### config.mk
export PLATFORM = ihp-sg13g2
export DESIGN_NAME = sa_result_streamer
export DESIGN_NICKNAME = d
export VERILOG_FILES = /design/src/rtl/sa_pkg.sv /design/src/rtl/sa_requant.sv /design/src/rtl/sa_result_streamer.sv
export SDC_FILE = /design/constraint.sdc
export NUM_CORES = 1
export LEC_CHECK = 0
export BUFFER_PORTS_ARGS = -buffer_cell sg13g2_buf_2
export CORE_UTILIZATION = 53
export DETAILED_ROUTE_END_ITERATION = 10
export GPL_ROUTABILITY_DRIVEN = 0
export PLACE_DENSITY_LB_ADDON = 0.25
export SETUP_SLACK_MARGIN = 0.02
export SLEW_MARGIN = 20
export SYNTH_ARGS = -nofsm -noshare
export SYNTH_HDL_FRONTEND = slang
export SYNTH_SLANG_ARGS = --single-unit
### constraint.sdc
create_clock -name clk -period 4.05 [get_ports clk]
set_input_delay 0.2025 -clock clk [delete_from_list [all_inputs] [get_ports clk]]
set_output_delay 0.2025 -clock clk [all_outputs]
set_load 0.05 [all_outputs]
### src/rtl/sa_pkg.sv
// Shared types and helpers for the systolic-array result path.
package sa_pkg;

   typedef enum logic {
      IDLE   = 1'b0,
      STREAM = 1'b1
   } stream_state_t;

   // Width of a row/column index for an n x n matrix, never narrower than one bit.
   function automatic int idx_width(input int n);
      return (n <= 1) ? 1 : $clog2(n);
   endfunction

endpackage

### src/rtl/sa_requant.sv
// Combinational requantiser: arithmetic right shift at accumulator width,
// then signed saturation to the narrower output width.
module sa_requant #(
   parameter int ACC   = 32,
   parameter int OUT_W = 16,
   parameter int SHIFT = 0
) (
   input  logic signed [ACC-1:0]   acc,
   output logic signed [OUT_W-1:0] data,
   output logic                    sat
);

   localparam logic signed [OUT_W-1:0] MAX_V = {1'b0, {(OUT_W-1){1'b1}}};
   localparam logic signed [OUT_W-1:0] MIN_V = {1'b1, {(OUT_W-1){1'b0}}};

   logic signed [ACC-1:0] shifted;
   logic [ACC-OUT_W:0]    upper;
   logic                  pos_ovf;
   logic                  neg_ovf;

   assign shifted = acc >>> SHIFT;

   // The value fits iff every bit from the output sign bit upward equals the sign.
   assign upper   = shifted[ACC-1:OUT_W-1];
   assign pos_ovf = !shifted[ACC-1] && (|upper);
   assign neg_ovf =  shifted[ACC-1] && !(&upper);

   always_comb begin
      data = shifted[OUT_W-1:0];
      sat  = 1'b0;
      if (pos_ovf) begin
         data = MAX_V;
         sat  = 1'b1;
      end else if (neg_ovf) begin
         data = MIN_V;
         sat  = 1'b1;
      end
   end

endmodule

### src/rtl/sa_result_streamer.sv
// Snapshots the N x N accumulator matrix on capture and streams it row-major,
// one requantised element per valid/ready beat.
module sa_result_streamer
   import sa_pkg::*;
#(
   parameter int ACC   = 32,
   parameter int N     = 3,
   parameter int OUT_W = 16,
   parameter int SHIFT = 0,
   localparam int IDXW = idx_width(N)
) (
   input  logic                    clk,
   input  logic                    rst,
   input  logic signed [ACC-1:0]   c_in [N][N],
   input  logic                    c_valid,
   output logic                    c_ready,
   output logic signed [OUT_W-1:0] m_data,
   output logic                    m_valid,
   input  logic                    m_ready,
   output logic                    m_last,
   output logic [IDXW-1:0]         m_row,
   output logic [IDXW-1:0]         m_col,
   output logic                    m_sat,
   output logic                    busy,
   output logic                    err_drop
);

   localparam logic [IDXW-1:0] IDX_MAX = IDXW'(N - 1);

   stream_state_t         state_reg, state_next;
   logic [IDXW-1:0]       row_reg, row_next;
   logic [IDXW-1:0]       col_reg, col_next;
   logic                  err_drop_reg;
   logic signed [ACC-1:0] buf_reg [N][N];
   logic signed [ACC-1:0] sel_elem;

   logic capture;
   logic handshake;
   logic col_end;
   logic at_last;

   assign col_end   = (col_reg == IDX_MAX);
   assign at_last   = (row_reg == IDX_MAX) && col_end;
   assign m_valid   = (state_reg == STREAM);
   assign busy      = (state_reg == STREAM);
   assign m_last    = m_valid && at_last;
   assign handshake = m_valid && m_ready;

   // Ready also during the final handshake so matrices can be streamed back to back.
   assign c_ready   = (state_reg == IDLE) || (handshake && at_last);
   assign capture   = c_valid && c_ready;

   assign m_row     = row_reg;
   assign m_col     = col_reg;
   assign err_drop  = err_drop_reg;

   always_comb begin
      state_next = state_reg;
      row_next   = row_reg;
      col_next   = col_reg;
      if (capture) begin
         state_next = STREAM;
         row_next   = '0;
         col_next   = '0;
      end else if (handshake) begin
         if (at_last) begin
            state_next = IDLE;
            row_next   = '0;
            col_next   = '0;
         end else if (col_end) begin
            col_next = '0;
            row_next = row_reg + 1'b1;
         end else begin
            col_next = col_reg + 1'b1;
         end
      end
   end

   always_ff @(posedge clk) begin
      if (rst) begin
         state_reg    <= IDLE;
         row_reg      <= '0;
         col_reg      <= '0;
         err_drop_reg <= 1'b0;
      end else begin
         state_reg    <= state_next;
         row_reg      <= row_next;
         col_reg      <= col_next;
         err_drop_reg <= err_drop_reg || (c_valid && !c_ready);
      end
   end

   // Snapshot buffer is deliberately left out of reset; it is only read while streaming.
   always_ff @(posedge clk) begin
      if (capture) begin
         for (int i = 0; i < N; i++) begin
            for (int j = 0; j < N; j++) begin
               buf_reg[i][j] <= c_in[i][j];
            end
         end
      end
   end

   assign sel_elem = buf_reg[row_reg][col_reg];

   sa_requant #(
      .ACC   (ACC),
      .OUT_W (OUT_W),
      .SHIFT (SHIFT)
   ) u_requant (
      .acc  (sel_elem),
      .data (m_data),
      .sat  (m_sat)
   );

endmodule

==> flow_metrics.tcl, run 1 <==
set metrics [dict create \
    cts_max_level 3 \
    r2r-end "buf_reg[0][55]" \
    worstRegToRegCells 11 \
    avgRoutedWirePerCell_um 32.57 \
    max_cap_violations 0 \
    timing.hold.ws_ns 0.08940 \
    fin_worst_skew_ns 0.009360 \
    post-dp-hpwl_um 45360 \
    p_leak_uw 1.188 \
    area_delta_synth_final_pct 25.59 \
    seqPwrFrac_pct 58.1 \
    ant_nets 0 \
    synth.most_common_cell "mux2_1" \
    critPathCaptureType "output port" \
    fin_nets 1969 \
    final.period_utilization_pct 74.03 \
    drt_pass1_iterations 4 \
    final-max-slew-violation-count 0 \
    grt_setup_unrepaired "false" \
    port_buffers 317 \
    critPathMaxFanout 8 \
    antennaDiodeCount 0 \
    slew_headroom_pct 82.27 \
    cts_setup_buffers 0 \
    grt.total_usage_pct 10.92 \
    initial_core_util_pct 54.12 \
    fp.coreArea_um2 47260 \
    hp-class "in -> reg" \
    post-route-drc-count 0 \
    io-pin-count 318 \
    taps 0 \
    p_sw_uw 1378 \
    grt_pass1_wl_um 79790 \
    cts.reportedPaths.clkPinSlew_ns 0.03 \
    rrSetupSlack_ns 1.59 \
    pwr-share-comb_pct 10.9 \
    die_w_um 254.7 \
    grt_max_degree 9 \
    viasPerCell 5.502 \
    synth_cell_types 31 \
    ys_top_cells_by_area "dfrbpq_1 (57%), mux2_1 (27%), buf_8 (3.3%)" \
    status "completed" \
    worstReg2RegStart "m_col[1]" \
    tightestPinTransition_ns 0.4444 \
    antenna_found_initial 0 \
    cts_hold_buf 0 \
    grt_overflow 0 \
    cts.sinks 296 \
    ys_ff_latch 296 \
    synth_common_cells "mux2_1 (383), dfrbpq_1 (296), a22oi_1 (54)" \
    seq_area_frac_synth_pct 56.69 \
    switching_share_pct 17.54 \
    grt_pass1_vias 10510 \
    cts_resized 0 \
    avgSynthCellArea_um2 25.86 \
    clkLatencyLatePin_ns 0.30 \
    final.setup.tns_ns 0 \
    worstPathRequired_ns 3.85 \
    numCtsBuffers 46 \
    synth_cells 989 \
    clock.fmax_mhz 333.6 \
    critPathKind "reg -> out" \
    cts_buffer_depth 3 \
    syn_area_um2 25580 \
    finalCriticalPeriod_ns 2.998 \
    synth_warnings 2 \
    synth_largest_area_cell "dfrbpq_1" \
    num_vias 9232 \
    clockRootBuffer "buf_8" \
    row_count 57 \
    yosys_most_used_dff "dfrbpq_1" \
    drive_above_1_share_pct 23.00 \
    fp.dieH_um 254.7 \
    finalHoldViolCount 0 \
    wl_um 54660 \
    p_int_uw 6478 \
    p_per_area_nw_per_um2 244.6 \
    cts_tree "done" \
    vdd_ir_drop_max_uv 13180 \
    first_iter_violations 340 \
    startpoint_type "register" \
    cp.arrival_ns 2.80 \
    clkPwrFrac_pct 31.0 \
    largest_reg_flops 288 \
    critPathCapture "m_data[5]" \
    drv_fanout 0 \
    synth.top_cell.area_share_pct 56.69 \
    dieArea_um2 64870 \
    finalSetupViolations 0 \
]
[power groups by stage]
stage               clock network [uW]  logic, uW  registers, uW
floorplan                            0        649           4520
global placement                     0        829           4590
detailed placement                   0        845           4600
CTS                               2450        852           4570
global route                      2560        926           4600
finish                            2440        854           4570
[layout make-up]
| type | count | area [um^2] |
|---|---|---|
| Fill cell | 2100 | 15140 |
| Sequential cell | 296 | 14500 |
| Multi-Input combinational cell | 610 | 9783 |
| Timing Repair Buffer | 421 | 3631 |
| Tie cell | 296 | 2148 |
| Clock buffer | 49 | 2027 |
| Inverter | 6 | 34.47 |
[routing by layer]
layer | up-vias | track usage, % | wire length, um
Metal2 | 4144 | 24.72 | 27040
Metal3 | 110 | 19.25 | 26810
Metal4 | 0 | 0.1600 | 813
Metal5 | - | 0 | 0
Metal1 | 4978 | - | -
[worst max-delay path: stages (launching register included)]
cell      delay (ns)
dfrbpq_1        0.22
buf_1           0.22
buf_1           0.25
buf_1           0.26
mux2_1          0.22
a221oi_1        0.21
a22oi_1         0.13
and4_1          0.11
a21oi_2         0.12
buf_1           0.22
buf_1           0.25
a21oi_1         0.09
buf_2           0.17
[cell usage in the layout, fill, tap and decap left out, drive strengths merged]
cell / netlist / routed
a221oi: 16 / 16
nand2: 4 / 4
a21oi: 23 / 23
mux4: 17 / 17
nor3: 10 / 10
inv: 6 / 6
and4: 2 / 2
buf: 76 / 470
a21o: 1 / 1
tiehi: 1 / 296
dfrbpq: 296 / 296
and2: 2 / 2
nor2: 51 / 51
nor4: 2 / 2
mux2: 383 / 383
and3: 16 / 16
a22oi: 54 / 54
nor2b: 4 / 4
nand2b: 16 / 16
nand3: 2 / 2
nand4: 7 / 7
[logic make-up (layout without fill, tap and decap cells)]
kind of cell	Yosys count	in the layout	synth area share (%)
AO/OA/AOI/OAI	94	94	4.305
multiplexers	400	400	29.70
buffers and inverters	82	476	5.037
other	1	296	0.02838
flip-flops	296	296	56.69
AND/OR/NAND/NOR	116	116	4.235
[how the worst min path moves through the flow]
| stage | cells after the start | end | startpoint | slack (ns) |
|---|---|---|---|---|
| floorplan | 1 | buf_reg[1][26] | buf_reg[1][26] | 0.30 |
| global placement | 1 | buf_reg[0][15] | buf_reg[0][15] | 0.31 |
| detailed placement | 1 | buf_reg[2][68] | buf_reg[2][68] | 0.31 |
| CTS | 2 | buf_reg[0][19] | c_in[211] | 0.05 |
| global route | 2 | buf_reg[0][81] | c_in[273] | 0.04 |
| finish | 2 | buf_reg[2][83] | c_in[83] | 0.09 |
[per-stage QoR]
step	total power, uW	cells	setup WS (ns)	util (%)	instance area [um^2]
after global routing	8086	1678	0.8040	67.97	32120
after global placement	5422	1629	1.517	63.68	30100
final	7857	1678	1.052	67.97	32120
after floorplan	5170	1284	2.066	-	27720
after CTS	7873	1678	1.027	67.97	32120
after detailed placement	5442	1629	1.370	63.68	30100
No activity file was read; power rests on OpenSTA's default activity.
==> inputs of run 2 (changes only) <==
--- a/config.mk
+++ b/config.mk
@@ -6,7 +6,7 @@
 export NUM_CORES = 1
 export LEC_CHECK = 0
 export BUFFER_PORTS_ARGS = -buffer_cell sg13g2_buf_2
-export CORE_UTILIZATION = 53
+export CORE_UTILIZATION = 50
 export DETAILED_ROUTE_END_ITERATION = 10
 export GPL_ROUTABILITY_DRIVEN = 0
 export PLACE_DENSITY_LB_ADDON = 0.25
==> constraint.sdc (replaced) <==
create_clock -name clk -period 2.5 [get_ports clk]
set_input_delay 0.125 -clock clk [delete_from_list [all_inputs] [get_ports clk]]
set_output_delay 0.125 -clock clk [all_outputs]
set_load 0.05 [all_outputs]
==> flow_metrics.tcl, run 2 (same netlist as run 1, synthesis figures left out) <==
set metrics [dict create \
    final_cell_mix "mux2_1 (383), buf_2 (338), tiehi (296), dfrbpq_1 (294), dlygate4sd3_1 (236)" \
    finalCriticalPeriod_ns 2.321 \
    avgRoutedWirePerCell_um 31.78 \
    grt.total_usage_pct 11.12 \
    grt_pass1_wl_um 86060 \
    port_buffers 317 \
    ant_nets 0 \
    post-route-drc-count 0 \
    grt_setup_unrepaired "false" \
    num_vias 10590 \
    grt_max_degree 9 \
    antennaDiodeCount 0 \
    taps 0 \
    postLayoutCoreUtil_pct 72.24 \
    hold_end "buf_reg[1][69]" \
    worstReg2RegStart "m_col[1]" \
    fin_nets 2229 \
    drive_above_1_share_pct 21.88 \
    finalHoldViolCount 0 \
    n_fill_cell 1999 \
    min-delay-start "c_in[165]" \
    startpoint_type "register" \
    largest_reg_flops 288 \
    critPathMaxFanout 8 \
    status "completed" \
    drt_pass1_iterations 5 \
    setup_slack_ns 0.1792 \
    hp-class "in -> reg" \
    io-pin-count 318 \
    critPathCaptureType "output port" \
    initial_core_util_pct 50.84 \
    slew_headroom_pct 82.68 \
    tightestPinTransition_ns 0.4344 \
    hold_path_depth 2 \
    antenna_found_initial 0 \
    row_count 59 \
    final.setup.tns_ns 0 \
    grt_overflow 0 \
    cts.sinks 296 \
    clock.fmax_mhz 430.9 \
    area_delta_synth_final_pct 42.08 \
    clkLatencyLatePin_ns 0.31 \
    cts_max_level 3 \
    final_common_cell "mux2_1" \
    cts.reportedPaths.clkPinSlew_ns 0.03 \
    r2r-end "buf_reg[2][21]" \
    p_leak_uw 1.222 \
    die_w_um 261.2 \
    final-max-slew-violation-count 0 \
    max_cap_violations 0 \
    fin_worst_skew_ns 0.01024 \
    wl_um 61580 \
    first_iter_violations 541 \
    fp.dieH_um 261.2 \
    cts_tree "done" \
    dieArea_um2 68220 \
    worstRegToRegCells 10 \
    worstPathRequired_ns 2.38 \
    grt_pass1_vias 11320 \
    cts_buffer_depth 3 \
    pre_cts_ws_ns 0.08565 \
    post-dp-hpwl_um 46520 \
    clockRootBuffer "buf_8" \
    numCtsBuffers 46 \
    critPathKind "reg -> out" \
    vdd_ir_drop_max_uv 4868 \
    fp.coreArea_um2 50310 \
    timing.hold.ws_ns 0.02101 \
    p_per_area_nw_per_um2 359.2 \
    drv_fanout 0 \
    cp.arrival_ns 2.20 \
    viasPerCell 5.463 \
    finalSetupViolations 0 \
    rrSetupSlack_ns 0.37 \
    final.period_utilization_pct 92.83 \
]
run 2: cell count changes in the layout (fill, tap and decap cells not counted), moves of 5 or more:
cell and change:
buf_1 -11, buf_2 +21, buf_4 +9, buf_8 +5
dlygate4sd3_1 +236
run 2: per-layer routing:
metal | GRT usage [%] | wire, um | vias up
Metal1 | - | - | 5514
Metal2 | 25.88 | 31440 | 4856
Metal3 | 19.11 | 28590 | 209
Metal4 | 0.1330 | 1538 | 8
Metal5 | 0 | 12 | -
run 2: critical path, cell delays in order (launching register included):
cell	delay [ns]
dfrbpq_1	0.25
nor2b_2	0.18
buf_1	0.15
buf_1	0.18
a22oi_1	0.12
nand2b_1	0.13
a22oi_1	0.09
and4_1	0.19
a21oi_2	0.14
buf_2	0.18
a21oi_1	0.10
buf_2	0.17
run 2: cell type report:
class                      count  area [um^2]  area share, %
inverter                       6        34.47        0.09485
sequential                   296        14500          39.91
timing repair buffer         681         7844          21.58
multi-input combinational    610         9787          26.93
clock buffer                  49         2027          5.576
tie                          296         2148          5.911
run 2: timing repair:
item / in CTS / in global routing
pin swaps: 0 / 2
gates resized for setup: 6 / 11
setup buffers: 0 / 8
setup endpoints to repair: 13 / 13
endpoints found under the hold margin: 176 / 60
hold buffers: 176 / 60
run 2: worst max-delay path by stage:
stage          startpoint    endpoint  slack (ns)  cells past startpoint
6_report         register   m_data[6]        0.18                     11
5_1_grt          m_col[0]   m_data[6]        0.02                     11
4_1_cts          register   m_data[6]        0.03                     10
3_5_place_dp     m_col[0]   m_data[0]        0.09                     10
3_3_place_gp     m_col[0]   m_data[7]        0.14                     10
2_1_floorplan    m_col[0]  m_data[12]        0.59                     10
run 2: per-stage QoR:
stage	area, um^2	instances	power [uW]
global placement	30350	1645	8828
CTS	35270	1870	12980
finish	36340	1938	13060
global route	36340	1938	13400
detailed placement	30350	1645	8857
floorplan	27720	1284	8375
run 2: where the power goes:
group | internal [uW] | switching [uW] | total [uW]
Sequential | 7140 | 272 | 7410
Clock | 2580 | 1390 | 3970
Combinational | 998 | 680 | 1680
Total | 10700 | 2340 | 13100
==> inputs of run 3 (changes only) <==
--- a/config.mk
+++ b/config.mk
@@ -6,9 +6,10 @@
 export NUM_CORES = 1
 export LEC_CHECK = 0
 export BUFFER_PORTS_ARGS = -buffer_cell sg13g2_buf_2
-export CORE_UTILIZATION = 50
+export CORE_UTILIZATION = 53
 export DETAILED_ROUTE_END_ITERATION = 10
 export GPL_ROUTABILITY_DRIVEN = 0
+export GPL_TIMING_DRIVEN = 0
 export PLACE_DENSITY_LB_ADDON = 0.25
 export SETUP_SLACK_MARGIN = 0.02
 export SLEW_MARGIN = 20
==> constraint.sdc (replaced) <==
create_clock -name clk -period 2.33 [get_ports clk]
set_input_delay 0.1165 -clock clk [delete_from_list [all_inputs] [get_ports clk]]
set_output_delay 0.1165 -clock clk [all_outputs]
set_load 0.05 [all_outputs]
==> flow_metrics.tcl, run 3 (same netlist as run 1, synthesis figures left out) <==
set metrics [dict create \
    p_sw_uw 2670 \
    grt_setup_unrepaired "true" \
    p_per_area_nw_per_um2 376.0 \
    p_leak_uw 0.9948 \
    vdd_ir_drop_max_uv 7864 \
    final.period_utilization_pct 99.51 \
    cp.arrival_ns 2.20 \
    cts_buffer_depth 3 \
    drive_above_1_share_pct 24.96 \
    io-pin-count 318 \
    power_uw 14360 \
    avgRoutedWirePerCell_um 36.61 \
    finalHoldViolCount 0 \
    seqPwrFrac_pct 55.2 \
    grt_overflow 0 \
    clockRootBuffer "buf_8" \
    p_int_uw 11690 \
    gr-usage-metal4_pct 0.6133 \
    grt.total_usage_pct 13.68 \
    taps 0 \
    finalCriticalPeriod_ns 2.319 \
    wl_um 72890 \
    largest_reg_flops 288 \
    switching_share_pct 18.60 \
    cts.sinks 296 \
    area_delta_synth_final_pct 49.28 \
    num_vias 11590 \
    final-max-slew-violation-count 0 \
    grt_pass1_wl_um 98040 \
    metal3_usage_pct 21.46 \
    slew_headroom_pct 86.17 \
    fp.dieH_um 254.7 \
    final_cell_mix "mux2_1 (382), buf_2 (333), dfrbpq_1 (296), tiehi (296), dlygate4sd3_1 (251)" \
    numCtsBuffers 46 \
    row_count 57 \
    seq_area_um2 14500 \
    grt_pass1_vias 11850 \
    critPathKind "reg -> out" \
    port_buffers 316 \
    antenna_found_initial 0 \
    fin_nets 2282 \
    final_common_cell "mux2_1" \
    worstPathRequired_ns 2.21 \
    fin_worst_skew_ns 0.009376 \
    post-route-drc-count 0 \
    dieArea_um2 64870 \
    clkPwrFrac_pct 29.9 \
    busiest_layer "Metal2" \
    tightestPinTransition_ns 0.3467 \
    first_iter_violations 733 \
    clkLatencyLatePin_ns 0.31 \
    startpoint_type "register" \
    antennaDiodeCount 0 \
    fp.coreArea_um2 47260 \
    critPathMaxFanout 8 \
    cts_max_level 3 \
    drv_fanout 0 \
    gr-usage-metal2_pct 33.99 \
    finalSetupViolations 0 \
    post-dp-hpwl_um 50350 \
    max_cap_violations 0 \
    cts.reportedPaths.clkPinSlew_ns 0.03 \
    clock.fmax_mhz 431.3 \
    cts_tree "done" \
    pwr-share-comb_pct 14.8 \
    status "completed" \
    initial_core_util_pct 54.12 \
    die_w_um 254.7 \
    hp-class "in -> reg" \
    grt_max_degree 9 \
    viasPerCell 5.821 \
    multiInputGateArea_um2 9807 \
    final.setup.tns_ns 0 \
    critPathCaptureType "output port" \
    ant_nets 0 \
    n_fill_cell 1518 \
    drt_pass1_iterations 5 \
]
==> run 3: worst paths after layout <==
kind | end | depth (start not counted) | slack (ns) | startpoint
hold reg to reg | buf_reg[1][90] | 1 | 0.32 | buf_reg[1][90]
setup reg to reg | buf_reg[0][57] | 15 | 0.12 | m_col[1]
setup / recovery | m_data[9] | 15 | 0.01 | register
hold / removal | buf_reg[0][81] | 2 | 0.02 | c_in[273]
==> run 3: area by class of cell <==
cell class | instances | area share [%]
Tie cell | 296 | 5.626
Clock buffer | 49 | 5.308
Multi-Input combinational cell | 610 | 25.68
Sequential cell | 296 | 37.98
Timing Repair Buffer | 658 | 21.82
Inverter | 6 | 0.09028
Buffer | 76 | 3.502
==> run 3: what timing repair did <==
action | 4_1_cts | 5_1_grt
hold buffers | 220 | 31
hold endpoints to repair | 221 | 31
setup buffers | 13 | 10
resized for setup | 79 | 57
setup endpoints to repair | 231 | 189
pin swaps | 24 | 19
==> run 3: critical path: stages (launching register included) <==
cell	delay (ns)
dfrbpq_1	0.19
buf_8	0.08
buf_16	0.08
buf_16	0.07
buf_16	0.08
mux2_1	0.16
a22oi_1	0.15
nand2b_1	0.14
nand4_1	0.17
nor4_2	0.19
a21o_2	0.17
buf_8	0.09
buf_16	0.07
buf_16	0.07
a21oi_2	0.07
buf_8	0.10
==> run 3: metal layers <==
| layer | wire length (um) | part of all wire, % |
|---|---|---|
| Metal4 | 2949 | 4.0 |
| Metal5 | 2 | 0.0027 |
| Metal2 | 38890 | 53 |
| Metal3 | 31050 | 43 |
==> run 3: stage by stage <==
step	instance area, um^2	util (%)	worst slack, ns	cells	hold WS, ns
5_1_grt	38180	80.79	-0.1264	1991	-0.002734
6_report	38180	80.79	0.01142	1991	0.01876
3_5_place_dp	31080	65.76	-0.4444	1668	0.2919
4_1_cts	37230	78.76	0.01107	1950	0.0001708
3_3_place_gp	30590	64.72	0.3553	1600	0.2727
2_1_floorplan	27720	-	0.4315	1284	0.2315
==> run 3: power by group through the flow <==
stage | logic [uW] | registers [uW] | clock network, uW
after CTS | 1940 | 7910 | 4260
after global placement | 1580 | 7930 | 0
after global routing | 2250 | 7980 | 4460
final | 2130 | 7930 | 4300
after detailed placement | 1640 | 7960 | 0
after floorplan | 1130 | 7860 | 0
